==> config.mk <==
export PLATFORM = asap7
export DESIGN_NAME = gcd_stream
export DESIGN_NICKNAME = d
export VERILOG_FILES = /design/src/rtl/gcd_stream.sv
export SDC_FILE = /design/constraint.sdc
export NUM_CORES = 1
export LEC_CHECK = 0
export BUFFER_PORTS_ARGS = -buffer_cell BUFx4_ASAP7_75t_R
export CORE_ASPECT_RATIO = 1.75
export CORE_MARGIN = 1.2
export CORE_UTILIZATION = 45
export CORNER = TC
export CTS_CLUSTER_DIAMETER = 30
export DETAILED_ROUTE_END_ITERATION = 7
export PLACE_DENSITY = 0.68
export SYNTH_ARGS = -nofsm -noshare
export SYNTH_HDL_FRONTEND = slang
export SYNTH_SLANG_ARGS = --single-unit
==> constraint.sdc <==
# times in ps, capacitances in fF
create_clock -name clk_i -period 1655 [get_ports clk_i]
set_clock_uncertainty 5 [all_clocks]
set_input_delay 248.25 -clock clk_i [delete_from_list [all_inputs] [get_ports clk_i]]
set_output_delay 248.25 -clock clk_i [all_outputs]
set_load 1 [all_outputs]
==> src/rtl/gcd_stream.sv <==
// gcd_stream: streaming binary (Stein) GCD engine with a generic operand width.
//
// Operands enter through a valid/ready handshake and are reduced by the Stein
// algorithm. The result and an iteration count are held under a valid/ready
// output handshake that tolerates backpressure.
//
// Ports:
//   clk_i        rising-edge clock
//   rst_ni       asynchronous active-low reset
//   in_valid_i   a_i/b_i carry valid operands
//   in_ready_o   engine is idle and will capture operands on this edge
//   a_i, b_i     unsigned operands, WIDTH bits
//   out_valid_o  result_o/cycles_o are valid (held until out_ready_i)
//   out_ready_i  consumer accepts the result
//   result_o     gcd(a, b), WIDTH bits
//   cycles_o     compute cycles spent on this result, saturating, CYC_W bits
//   busy_o       a computation is in progress
module gcd_stream #(
  parameter int WIDTH = 32,
  parameter int CYC_W = 16
) (
  input  logic             clk_i,
  input  logic             rst_ni,
  input  logic             in_valid_i,
  output logic             in_ready_o,
  input  logic [WIDTH-1:0] a_i,
  input  logic [WIDTH-1:0] b_i,
  output logic             out_valid_o,
  input  logic             out_ready_i,
  output logic [WIDTH-1:0] result_o,
  output logic [CYC_W-1:0] cycles_o,
  output logic             busy_o
);

  // Common power-of-two exponent never exceeds WIDTH-1 for non-zero operands.
  localparam int K_W = $clog2(WIDTH);

  typedef enum logic [2:0] {
    IDLE,
    CHK,
    FACTOR2,
    STRIP_A,
    STRIP_B,
    CMP,
    SUB,
    HOLD
  } state_e;

  state_e           state_q, state_d;
  logic [WIDTH-1:0] a_q, a_d;
  logic [WIDTH-1:0] b_q, b_d;
  logic [K_W-1:0]   k_q, k_d;
  logic [CYC_W-1:0] cnt_q, cnt_d;
  logic [WIDTH-1:0] result_q, result_d;
  logic [CYC_W-1:0] cycles_q, cycles_d;

  // Saturating next value of the cycle counter; used on every compute edge.
  logic [CYC_W-1:0] cnt_inc;
  logic [WIDTH-1:0] diff;

  assign cnt_inc = (&cnt_q) ? cnt_q : cnt_q + CYC_W'(1);
  assign diff    = b_q - a_q;

  always_comb begin
    state_d  = state_q;
    a_d      = a_q;
    b_d      = b_q;
    k_d      = k_q;
    cnt_d    = cnt_q;
    result_d = result_q;
    cycles_d = cycles_q;

    unique case (state_q)
      IDLE: begin
        if (in_valid_i) begin
          a_d     = a_i;
          b_d     = b_i;
          k_d     = '0;
          cnt_d   = '0;
          state_d = CHK;
        end
      end

      CHK: begin
        cnt_d = cnt_inc;
        if (a_q == '0 || b_q == '0) begin
          // gcd(x,0) = x, and gcd(0,0) is defined as 0.
          result_d = a_q | b_q;
          cycles_d = cnt_inc;
          state_d  = HOLD;
        end else begin
          state_d = FACTOR2;
        end
      end

      FACTOR2: begin
        cnt_d = cnt_inc;
        if (!a_q[0] && !b_q[0]) begin
          a_d = a_q >> 1;
          b_d = b_q >> 1;
          k_d = k_q + K_W'(1);
        end else begin
          state_d = STRIP_A;
        end
      end

      STRIP_A: begin
        cnt_d = cnt_inc;
        if (!a_q[0]) begin
          a_d = a_q >> 1;
        end else begin
          state_d = STRIP_B;
        end
      end

      STRIP_B: begin
        cnt_d = cnt_inc;
        if (!b_q[0]) begin
          b_d = b_q >> 1;
        end else begin
          state_d = CMP;
        end
      end

      CMP: begin
        cnt_d = cnt_inc;
        if (a_q > b_q) begin
          a_d = b_q;
          b_d = a_q;
        end
        state_d = SUB;
      end

      SUB: begin
        // a <= b is guaranteed by CMP, so the difference cannot underflow.
        cnt_d = cnt_inc;
        b_d   = diff;
        if (diff == '0) begin
          result_d = a_q << k_q;
          cycles_d = cnt_inc;
          state_d  = HOLD;
        end else begin
          state_d = STRIP_B;
        end
      end

      HOLD: begin
        if (out_ready_i) begin
          state_d = IDLE;
        end
      end

      default: begin
        state_d = IDLE;
      end
    endcase
  end

  always_ff @(posedge clk_i or negedge rst_ni) begin
    if (!rst_ni) begin
      state_q  <= IDLE;
      a_q      <= '0;
      b_q      <= '0;
      k_q      <= '0;
      cnt_q    <= '0;
      result_q <= '0;
      cycles_q <= '0;
    end else begin
      state_q  <= state_d;
      a_q      <= a_d;
      b_q      <= b_d;
      k_q      <= k_d;
      cnt_q    <= cnt_d;
      result_q <= result_d;
      cycles_q <= cycles_d;
    end
  end

  assign in_ready_o  = (state_q == IDLE);
  assign out_valid_o = (state_q == HOLD);
  assign busy_o      = (state_q != IDLE) && (state_q != HOLD);
  assign result_o    = result_q;
  assign cycles_o    = cycles_q;

endmodule

# Word level (Yosys, flattened, before mapping)
# Cells that the tools add are included.
# Widths: inputs -> output; s select.
# totals
in_bits,68
latch_bits,0
ram_bits,0
out_inout_bits,51
word_cells,89
ff_bits,136
memories,0
mem_bits_ro,0
# classes
n_shift,1
n_bitwise,1
muxes,30
add_sub_neg,3
n_eq_ne,19
magnitude_cmp,1
reduce_logical,25
n_mul,0
div_mod_pow,0
# op_table
cell,n
$mux 32,10
$pmux 32 s5,1
$pmux 32 s4,1
$logic_not 32->1,3
$mux 16,4
$pmux 16 s2,2
$pmux 32 s2,1
$gt 32x32->1,1
$or 32x32->32,1
$shl 32x5->32,1
$sub 32x32->32,1
$pmux 3 s8,1
$ne 2x2->1 const B,10
$mux 3,6
$add 16x1->16 const B,1
$reduce_and 16->1,1
$reduce_and 5->1,3
$eq 3x3->1 const B,4
$mux 5,2
$pmux 5 s2,1
$reduce_and 4->1,2
$eq 3x2->1 const B,2
$reduce_and 3->1,2
$reduce_bool 2->1,3
14 further kinds,16

# Logic depth before layout (Yosys ltp)
# Gate-level depths: netlist of the first run.
# logic_depth
word_depth,4
ltp_mapped,17
mapped_depth_nobuf,13

# Worst setup path before layout of the first run
# No wires, ideal clock.
# synth_timing
kind,register to register
from,reg a_q[0]
to,"reg cycles_q[8], in the netlist cycles_o[8]"
path_slack_ps,1105.8
n_path_buf,3
required_time_ps,1626.4
setup_time_ps,23.6
stages_incl_launch_ff,17
arrival_ps,520.6
cell_sequence,DFFASRHQNx1 BUFx3 INVx2 AND2x2 FAx1 XNOR2x2 XNOR2x2 OR5x1 NOR2x1 AND5x1 AND5x1 AND5x1 AND5x2 NOR2x2 BUFx6f BUFx12f OAI21x1
# synth_via
elab_chain_len,4
elab_cells_between_ends,7
cone_classes,add/sub: 1; eq/ne: 2; reduce/logical: 4
# synth_rtl
item,line,source
"start, declared",50,"logic [WIDTH-1:0] a_q, a_d;"
"start signal, assigned",162,a_q <= '0;
"start signal, assigned",170,a_q <= a_d;
$sub 32x32->32 / $logic_not 32->1 (equally long branches),"62, 86",
$logic_not 32->1 / $logic_or 1x1->1 (equally long branches),"138, 86",
$ne 2x2->1 (no source line),--,
$reduce_and 3->1 (no source line) *,--,
"end signal, assigned",175,cycles_q <= cycles_d;
"end, declared",55,"logic [CYC_W-1:0] cycles_q, cycles_d;"
# Mark *: on every way between the ends. The rest lies on a longest branch, timed or not.
# A chain may end at the register's enable or synchronous reset.

# Worst setup path in the final report of the first run
# layout_timing
from,reg state_q[0]
to,"reg cycles_q[6], in the netlist cycles_o[6]"
# layout_via
elab_chain_len,3
elab_cells_between_ends,7
cone_classes,eq/ne: 4; mux: 1; reduce/logical: 2
# layout_rtl
item,line,source
"start, declared",49,"state_e state_q, state_d;"
"start signal, assigned",169,state_q <= state_d;
$eq 3x3->1 / $eq 3x1->1 (equally long branches),73,unique case (state_q)
$ne 2x2->1 (no source line) / $reduce_bool 2->1 (equally long branches),--,
$reduce_and 3->1 (no source line),--,
# Several ways; a longest one is shown, not always the timed one.

==> flow_summary.json, run 1 <==
{
  "cp_slowest_stage_delay_ps": 138,
  "path_class": "flip-flop to flip-flop",
  "seq_area_frac_synth_pct": 27.0,
  "groute.usage.overall_pct": 12.2,
  "p_leak_nw": 227,
  "hpwlAfterDp_mm": 4.17,
  "drive_gt1_share_pct": 38.3,
  "wire_per_inst_um": 2.89,
  "clkTransAtPathRegs_ps": 13,
  "ir_drop_v": 0.000916,
  "synth_top_cell_by_area": "DFFASRHQNx1",
  "grt_max_degree": 91,
  "drtAntennaViolNets": 0,
  "worstSkewPairLatency_ps": 86,
  "finalWorstSetupSlack_ps": 796,
  "crit_family": "simple AND/OR/NAND/NOR gates",
  "netSwitchingPower_mw": 0.0539,
  "max-cap-violations": 0,
  "ios": 119,
  "p_clk_share_pct": 65.4,
  "synth-seq-cells": 136,
  "dieArea_um2": 533,
  "netlist_area_um2": 191,
  "yosys-top-cells-area": "DFFASRHQNx1 27%, OA21x2 7.3%, NAND2x1 5.9%, AO21x1 5.6%, OA222x2 5.6%",
  "cts_setup_buffers": 0,
  "design.core.area_um2": 418,
  "clock.fmax_ghz": 1.16,
  "num_antenna_cells": 0,
  "hold_buffers": 0,
  "hp-class": "flip-flop to flip-flop",
  "slew_violations": 22,
  "combPwrFrac_pct": 5.0,
  "failed_checks": "slew limit",
  "avgSynthCellArea_um2": 0.121,
  "std_cell_rows": 100,
  "via_per_inst": 8.33,
  "layout.cells.non_filler": 1918,
  "status": "complete, but fails checks",
  "crit_top_cell": "AND5x1",
  "first_pass_iters": 5,
  "setup-violations-final": 0,
  "gr-total-overflow": 0,
  "placed_cells": 1886,
  "cp.required_ps": 1700,
  "cts_tree": "done",
  "tns_ps": 0,
  "period_minus_slack_ps": 859,
  "layout_common_cells": "197 x INVx1, 137 x OA21x2, 136 x DFFASRHQNx1, 136 x TIEHIx1, 129 x NAND2x1",
  "clock-sinks": 136,
  "fin_crit_sh_pct": 51.9,
  "fin_nets": 1774,
  "multi_input_area_um2": 119,
  "cts_resized": 0,
  "grt_pass1_wl_mm": 8.11,
  "clock_path_buffers": 2,
  "port_buffers": 118,
  "total_power_mw": 0.203,
  "p_int_mw": 0.149,
  "drt-total-wl_mm": 5.54,
  "hold_viol_final": 0,
  "drc": 0,
  "worst-path-buf-inv": 2,
  "pre_cts_slack_ps": 820,
  "worstPathArrival_ps": 904,
  "initial_core_util_pct": 45.6,
  "drtIter0Drc": 395,
  "yosysWarnings": 1,
  "powerDensity_nw_per_um2": 960,
  "syn_to_final_growth_pct": 10.6,
  "hold_ws_ps": 57.3,
  "synth_cell_types": 46,
  "cts_buffers": 17,
  "synth_top_area_share_pct": 27.0,
  "sw_frac_of_total_pct": 26.6,
  "root_buffer": "BUFx8",
  "grt_pass1_vias": 14200,
  "tightest_slew_ps": 329,
  "cp_max_fo": 55,
  "end_kind": "flip-flop",
  "nFillCells": 2328,
  "die_h_um": 29.7,
  "slew_headroom_pct": -2.92,
  "grt_setup_unrepaired": "no",
  "path_cells": "INVx1, OR3x1, BUFx3, OR5x1, NOR2x1, AND5x1, AND5x1, AND5x1, AND5x2, NOR2x2, OAI21x1",
  "start_kind": "flip-flop",
  "die_w_um": 18.0,
  "cp_slowest_cell": "NOR2x2",
  "seqPwrFrac_pct": 29.6,
  "syn_inst": 1572,
  "gp_congestion": 0.635,
  "cts_max_level": 4,
  "vias": 16000,
  "mostFrequentLayoutCell": "INVx1",
  "seqCellArea_um2": 51.6
}
## path summary, 6_finish.rpt
path	from	endpoint	cells after the start	slack [ps]
setup / recovery	state_q[0]$_DFFE_PN0P_	cycles_o[6]$_DFFE_PN0P_	11	796
hold / removal	result_o[13]$_DFFE_PN0P_	result_o[13]$_DFFE_PN0P_	1	57
setup reg to reg	state_q[0]$_DFFE_PN0P_	cycles_o[6]$_DFFE_PN0P_	11	796
hold reg to reg	result_o[13]$_DFFE_PN0P_	result_o[13]$_DFFE_PN0P_	1	57
max in group asynchronous	rst_ni	a_q[24]$_DFFE_PN0P_	2	1278
min in group asynchronous	rst_ni	a_q[6]$_DFFE_PN0P_	1	182
## metrics by stage
stage / instance area, um^2 / util (%)
5_1_grt: 211 / 50.5
3_3_place_gp: 204 / 48.7
2_1_floorplan: 197 / -
3_5_place_dp: 204 / 48.7
6_report: 211 / 50.5
4_1_cts: 211 / 50.5
## worst reg2reg max path, delay by kind of cell, from the launching register on
family	cells	stage delay (ps)
AO/OA/AOI/OAI	1	53
buffers and inverters	2	118
flip-flops	1	122
AND/OR/NAND/NOR	8	527
## power groups by stage
stage / clock network, mW / logic, mW / registers (mW)
2_1_floorplan: 0 / 0.00325 / 0.0614
3_3_place_gp: 0 / 0.00996 / 0.0614
3_5_place_dp: 0 / 0.00998 / 0.0614
4_1_cts: 0.133 / 0.00999 / 0.0601
5_1_grt: 0.137 / 0.0107 / 0.0601
6_report: 0.133 / 0.0100 / 0.0601
## synth_stat cells, drive strengths merged
cell type  count
OA211         72
AND3          43
AND5          13
AO21         123
NOR2          23
FA             1
MAJ            9
OR4            6
AO22          21
AOI221         1
XOR2          12
BUF          149
OR2           28
AO31           1
NAND2        129
INV          199
XNOR2         60
OA21         137
DFFASRHQN    136
AO222          8
AO211          5
AOI21         49
AND2         102
OA222         61
AO221         10
AOI22          3
OR3           70
OAI21         36
TIEHI          1
OAI22          5
AO32          27
AOI211         3
AND4          24
NOR3           2
OA22           1
OR5            2
## registers in the layout, summed over array words and instances (netlist names)
register / flops
a_q: 32
result_o: 32
k_q: 5
cnt_q: 16
b_q: 32
cycles_o: 16
state_q: 3
## cells by family (layout without fill, tap and decap cells)
logic type	Yosys count	in the layout	synth area share, %
AOI/OAI and AO/OA	563	563	34.5
xor gates and xnor gates	72	72	6.08
adders and majority gates	10	10	0.725
buffers and inverters	348	359	10.7
DFF	136	136	27.0
other	1	136	0.0229
and+or+nand+nor	442	442	20.9
## routing by layer
metal / wire length, um / vias to the layer above / global-route usage [%] / share of wire (%)
M1: - / 5684 / - / -
M2: 1710 / 8954 / 23.3 / 31
M3: 3050 / 1172 / 27.8 / 55
M4: 461 / 170 / 2.24 / 8.3
M5: 310 / 2 / 5.13 / 5.6
M6: 0 / 2 / 0.0117 / 0
M7: 7 / - / 0.144 / 0.13
## layout make-up
| class | instances | area share [%] |
|---|---|---|
| Multi-Input combinational cell | 1087 | 56.3 |
| Sequential cell | 136 | 24.4 |
| Timing Repair Buffer | 128 | 6.14 |
| Inverter | 199 | 4.14 |
| Clock buffer | 24 | 3.09 |
| Tie cell | 136 | 2.82 |
| Tap cell | 200 | 2.76 |
| Clock inverter | 8 | 0.331 |
(Power assumes the default switching activity.)
==> run 2, diff against run 1 <==
Clock period 1655 ps to 820 ps, I/O delays scaled along.
==> flow_summary.json, run 2 (synthesis results as in run 1) <==
{
  "status": "completed",
  "ios": 119,
  "cts_buffers": 17,
  "fin_nets": 1775,
  "initial_core_util_pct": 45.6,
  "clkTransAtPathRegs_ps": 13,
  "layout_common_cells": "197 x INVx1, 137 x OA21x2, 136 x DFFASRHQNx1, 136 x TIEHIx1, 129 x NAND2x1",
  "hpwlAfterDp_mm": 4.23,
  "via_per_inst": 8.35,
  "cts_tree": "done",
  "std_cell_rows": 100,
  "rr_worst_depth": 13,
  "drtIter0Drc": 329,
  "tightest_slew_ps": 284,
  "cp_slowest_stage_delay_ps": 88,
  "crit_top_cell": "AND5x1",
  "grt_setup_unrepaired": "no",
  "final_core_utilization_pct": 50.5,
  "hold_buffers": 0,
  "vias": 16000,
  "cts_setup_buffers": 0,
  "setup-violations-final": 0,
  "multi_input_area_um2": 119,
  "cp_max_fo": 48,
  "wire_per_inst_um": 2.91,
  "root_buffer": "BUFx8",
  "groute.usage.overall_pct": 12.3,
  "layout.cells.non_filler": 1918,
  "path_cells": "INVx2, AND2x2, FAx1, XNOR2x2, XNOR2x2, OR5x1, NOR2x1, AND5x1, AND5x1, AND5x1, AND5x2, NOR2x2, OAI21x1",
  "grt_max_degree": 104,
  "cp.depth": 13,
  "crit_family": "simple AND/OR/NAND/NOR gates",
  "tns_ps": 0,
  "drive_gt1_share_pct": 38.3,
  "slew_headroom_pct": 11.4,
  "placed_cells": 1887,
  "drc": 0,
  "p_leak_nw": 227,
  "die_h_um": 29.7,
  "ir_drop_v": 0.00230,
  "wl_m3_mm": 3.13,
  "cts_resized": 0,
  "period_minus_slack_ps": 664,
  "worstSkewPairLatency_ps": 90,
  "dieArea_um2": 533,
  "path_class": "flip-flop to flip-flop",
  "hp-class": "input pin to asynchronous set/reset pin",
  "gr-total-overflow": 0,
  "grt_pass1_vias": 14100,
  "cp.required_ps": 867,
  "clock.fmax_ghz": 1.51,
  "port_buffers": 118,
  "worst-path-buf-inv": 1,
  "slew_violations": 0,
  "hold_ws_ps": 43.4,
  "design.core.area_um2": 418,
  "mostFrequentLayoutCell": "INVx1",
  "nFillCells": 2277,
  "cp_slowest_cell": "DFFASRHQNx1",
  "powerDensity_nw_per_um2": 1910,
  "grt_pass1_wl_mm": 8.18,
  "fin_crit_sh_pct": 81.0,
  "drt-total-wl_mm": 5.58,
  "m4_length_um": 460,
  "clock-sinks": 136,
  "worstPathArrival_ps": 711,
  "clock_path_buffers": 2,
  "max-cap-violations": 0,
  "m2_length_mm": 1.73,
  "seqCellArea_um2": 51.6,
  "num_antenna_cells": 0,
  "first_pass_iters": 6,
  "die_w_um": 18.0,
  "cts_max_level": 4,
  "syn_to_final_growth_pct": 10.6,
  "hold_viol_final": 0,
  "start_kind": "flip-flop",
  "gp_congestion": 0.653,
  "drtAntennaViolNets": 0,
  "end_kind": "flip-flop"
}
[run 2: power by group]
group	switching, mW	total (mW)	internal [mW]
registers	0	0.121	0.121
logic	0.0117	0.0201	0.00820
clock network	0.0973	0.262	0.165
total	0.109	0.404	0.295
[run 2: metal layers]
| metal | track usage (%) | up-vias | share of wire, % |
|---|---|---|---|
| M3 | 28.5 | 1188 | 56 |
| M4 | 1.86 | 149 | 8.2 |
| M7 | 0 | - | 0 |
| M6 | 0 | 0 | 0 |
| M2 | 24.3 | 8999 | 31 |
| M1 | - | 5686 | - |
| M5 | 4.52 | 0 | 4.7 |
[run 2: final timing paths]
check / slack (ps) / to / from
max: 156 / cycles_o[5]$_DFFE_PN0P_ / a_q[0]$_DFFE_PN0P_
min: 43 / result_o[7]$_DFFE_PN0P_ / rst_ni
max reg2reg: 156 / cycles_o[5]$_DFFE_PN0P_ / a_q[0]$_DFFE_PN0P_
min reg2reg: 56 / cnt_q[12]$_DFFE_PN0P_ / cnt_q[12]$_DFFE_PN0P_
max in group asynchronous: 608 / state_q[2]$_DFFE_PN0P_ / rst_ni
min in group clk_i: 56 / cnt_q[12]$_DFFE_PN0P_ / cnt_q[12]$_DFFE_PN0P_
[run 2: cell type report]
type	count	area share, %
clock buffers	22	2.95
clock inverters	9	0.366
inverters	199	4.13
multi-input cells	1087	56.3
flip-flops and latches	136	24.4
well taps	200	2.76
tie cells	136	2.82
repair buffers	129	6.27
[run 2: worst reg2reg max path, stage delays in order, from the launching register on]
cell	delay (ps)
DFFASRHQNx1	88
INVx2	29
AND2x2	32
FAx1	33
XNOR2x2	38
XNOR2x2	36
OR5x1	48
NOR2x1	18
AND5x1	44
AND5x1	45
AND5x1	44
AND5x2	47
NOR2x2	79
OAI21x1	52
[run 2: through the flow]
step           total power [mW]  worst slack (ps)  area [um^2]
2_1_floorplan             0.130               271          197
3_3_place_gp              0.144               173          204
3_5_place_dp              0.144               163          204
4_1_cts                   0.404               156          211
5_1_grt                   0.414               137          211
6_report                  0.404               156          211
==> run 3, diff against run 2 <==
Settings changed: ABC_AREA set to 1, PLACE_DENSITY 0.68 to 0.67.
Clock period 820 ps to 635 ps, I/O delays scaled along.
==> flow_summary.json, run 3 <==
{
  "status": "completed",
  "syn_to_final_growth_pct": 10.9,
  "gr-total-overflow": 0,
  "yosysWarnings": 1,
  "vias": 16600,
  "cp_slowest_cell": "DFFASRHQNx1",
  "nFillCells": 2530,
  "root_buffer": "BUFx8",
  "pre_cts_slack_ps": 76.2,
  "max-cap-violations": 0,
  "mostFrequentLayoutCell": "INVx1",
  "die_h_um": 31.2,
  "wire_per_inst_um": 2.63,
  "synth-seq-cells": 136,
  "seqCellArea_um2": 51.6,
  "synth.cells.most_frequent": "241 x INVx1, 235 x NAND2x1, 152 x NOR2x1, 136 x DFFASRHQNx1, 123 x AO21x1",
  "grt_max_degree": 73,
  "synth_top_cell_by_area": "DFFASRHQNx1",
  "fin_nets": 2021,
  "hold_buffers": 0,
  "ios": 119,
  "grt_pass1_vias": 15100,
  "seq_area_frac_synth_pct": 24.2,
  "tightest_slew_ps": 267,
  "num_antenna_cells": 0,
  "tns_ps": 0,
  "worstPathArrival_ps": 631,
  "die_w_um": 18.8,
  "period_minus_slack_ps": 578,
  "clock-sinks": 136,
  "grt_setup_unrepaired": "no",
  "worst-path-buf-inv": 2,
  "avgSynthCellArea_um2": 0.119,
  "clkTransAtPathRegs_ps": 13,
  "first_pass_iters": 4,
  "clock_path_buffers": 2,
  "via_per_inst": 7.61,
  "crit_family": "simple AND/OR/NAND/NOR gates",
  "grt_pass1_wl_mm": 8.57,
  "port_buffers": 118,
  "finalWorstSetupSlack_ps": 57.1,
  "path_cells": "NAND2x1, INVx1, FAx1, NAND2x1, AOI21x1, AOI21x1, OAI21x1, NAND2x1, NAND2x1, XOR2x2, NOR2x1, NAND2x1, NOR2x1, NAND3x2, BUFx10, NAND3x1, NAND2x1",
  "clock.fmax_ghz": 1.73,
  "hpwlAfterDp_mm": 4.55,
  "drive_gt1_share_pct": 24.7,
  "cp.required_ps": 688,
  "gp_congestion": 0.636,
  "cts_max_level": 4,
  "end_kind": "flip-flop",
  "drtAntennaViolNets": 0,
  "syn_inst": 1784,
  "cts_setup_buffers": 0,
  "final_core_utilization_pct": 50.9,
  "drtIter0Drc": 416,
  "crit_top_cell": "NAND2x1",
  "hold_viol_final": 0,
  "critPathLaunch": "b_q[0]$_DFFE_PN0P_",
  "dieArea_um2": 587,
  "drc": 0,
  "cp_max_fo": 38,
  "synthArstFlopShare_pct": 100,
  "hp-class": "input pin to asynchronous set/reset pin",
  "cts_resized": 0,
  "yosys-top-cells-area": "DFFASRHQNx1 24%, NAND2x1 9.7%, OAI21x1 6.6%, NOR2x1 6.3%, OA21x2 5.2%",
  "path_class": "flip-flop to flip-flop",
  "worstSkewPairLatency_ps": 83,
  "netlist_area_um2": 213,
  "slew_violations": 0,
  "synth_cell_types": 40,
  "synth.most_common_cell": "INVx1",
  "multi_input_area_um2": 140,
  "start_kind": "flip-flop",
  "hold_ws_ps": 24.8,
  "slew_headroom_pct": 16.6,
  "std_cell_rows": 105,
  "groute.usage.overall_pct": 11.6,
  "setup-violations-final": 0,
  "layout_common_cells": "240 x INVx1, 235 x NAND2x1, 152 x NOR2x1, 136 x DFFASRHQNx1, 136 x TIEHIx1",
  "fin_crit_sh_pct": 91.0,
  "drt-total-wl_mm": 5.73,
  "ys.flop_type": "DFFASRHQNx1",
  "r2r_start": "b_q[0]$_DFFE_PN0P_",
  "initial_core_util_pct": 45.9,
  "synth_top_area_share_pct": 24.2,
  "cts_tree": "done",
  "cp_slowest_stage_delay_ps": 80,
  "cts_buffers": 17,
  "design.core.area_um2": 464
}
[run 3: changes by cell type in the layout (fill, tap and decap cells not counted), sizes merged, moves of 54 or more]
cell / before / now
NAND2: 129 / 250
INV: 208 / 262
OAI21: 36 / 121
NAND3: 0 / 70
OR3: 70 / 5
OA211: 72 / 4
OA222: 61 / 0
NOR2: 23 / 153
[run 3: worst paths after layout]
path,cells past startpoint,slack (ps),endpoint
setup reg to reg,17,57,result_o[8]$_DFFE_PN0P_
min in group clk_i,3,51,k_q[1]$_DFFE_PN0P_
max in group asynchronous,2,478,b_q[28]$_DFFE_PN0P_
hold / removal,1,25,cycles_o[8]$_DFFE_PN0P_
setup / recovery,17,57,result_o[8]$_DFFE_PN0P_
hold reg to reg,3,69,result_o[20]$_DFFE_PN0P_
[run 3: cells by family (layout without fill, tap and decap cells)]
group           Yosys count  count (layout)  share of synthesized area [%]
buf+inv                 379             425                           10.1
compound gates          576             576                           30.2
simple gates            596             596                           28.3
fa+ha+maj                 8               8                          0.528
flops                   136             136                           24.2
xor+xnor                 88              88                           6.63
other cells               1             136                         0.0206
[run 3: metrics by stage]
step                      instance area [um^2]  cells
after floorplan                            219   1919
after global placement                     229   2143
after detailed placement                   229   2143
after CTS                                  236   2175
after global routing                       236   2175
final                                      236   2175
[run 3: final cells by class]
type	instances	area share [%]
repair buffers	144	6.22
multi-input cells	1268	59.2
tie cells	136	2.52
well taps	210	2.60
inverters	249	4.68
flip-flops and latches	136	21.9
clock buffers	19	2.40
clock inverters	13	0.501
[run 3: layer usage]
layer  global-route usage [%]  up-vias  wire, um
M4                       2.03      142       422
M3                       27.3     1015      3200
M2                       22.6     9248      1870
M5                       3.79        0       239
M6                          0        0         0
M7                          0        -         0
M1                          -     6152         -
Power of run 3 is not shown: default switching activity piles up to over one toggle a cycle in this logic, so the estimate is an artifact.
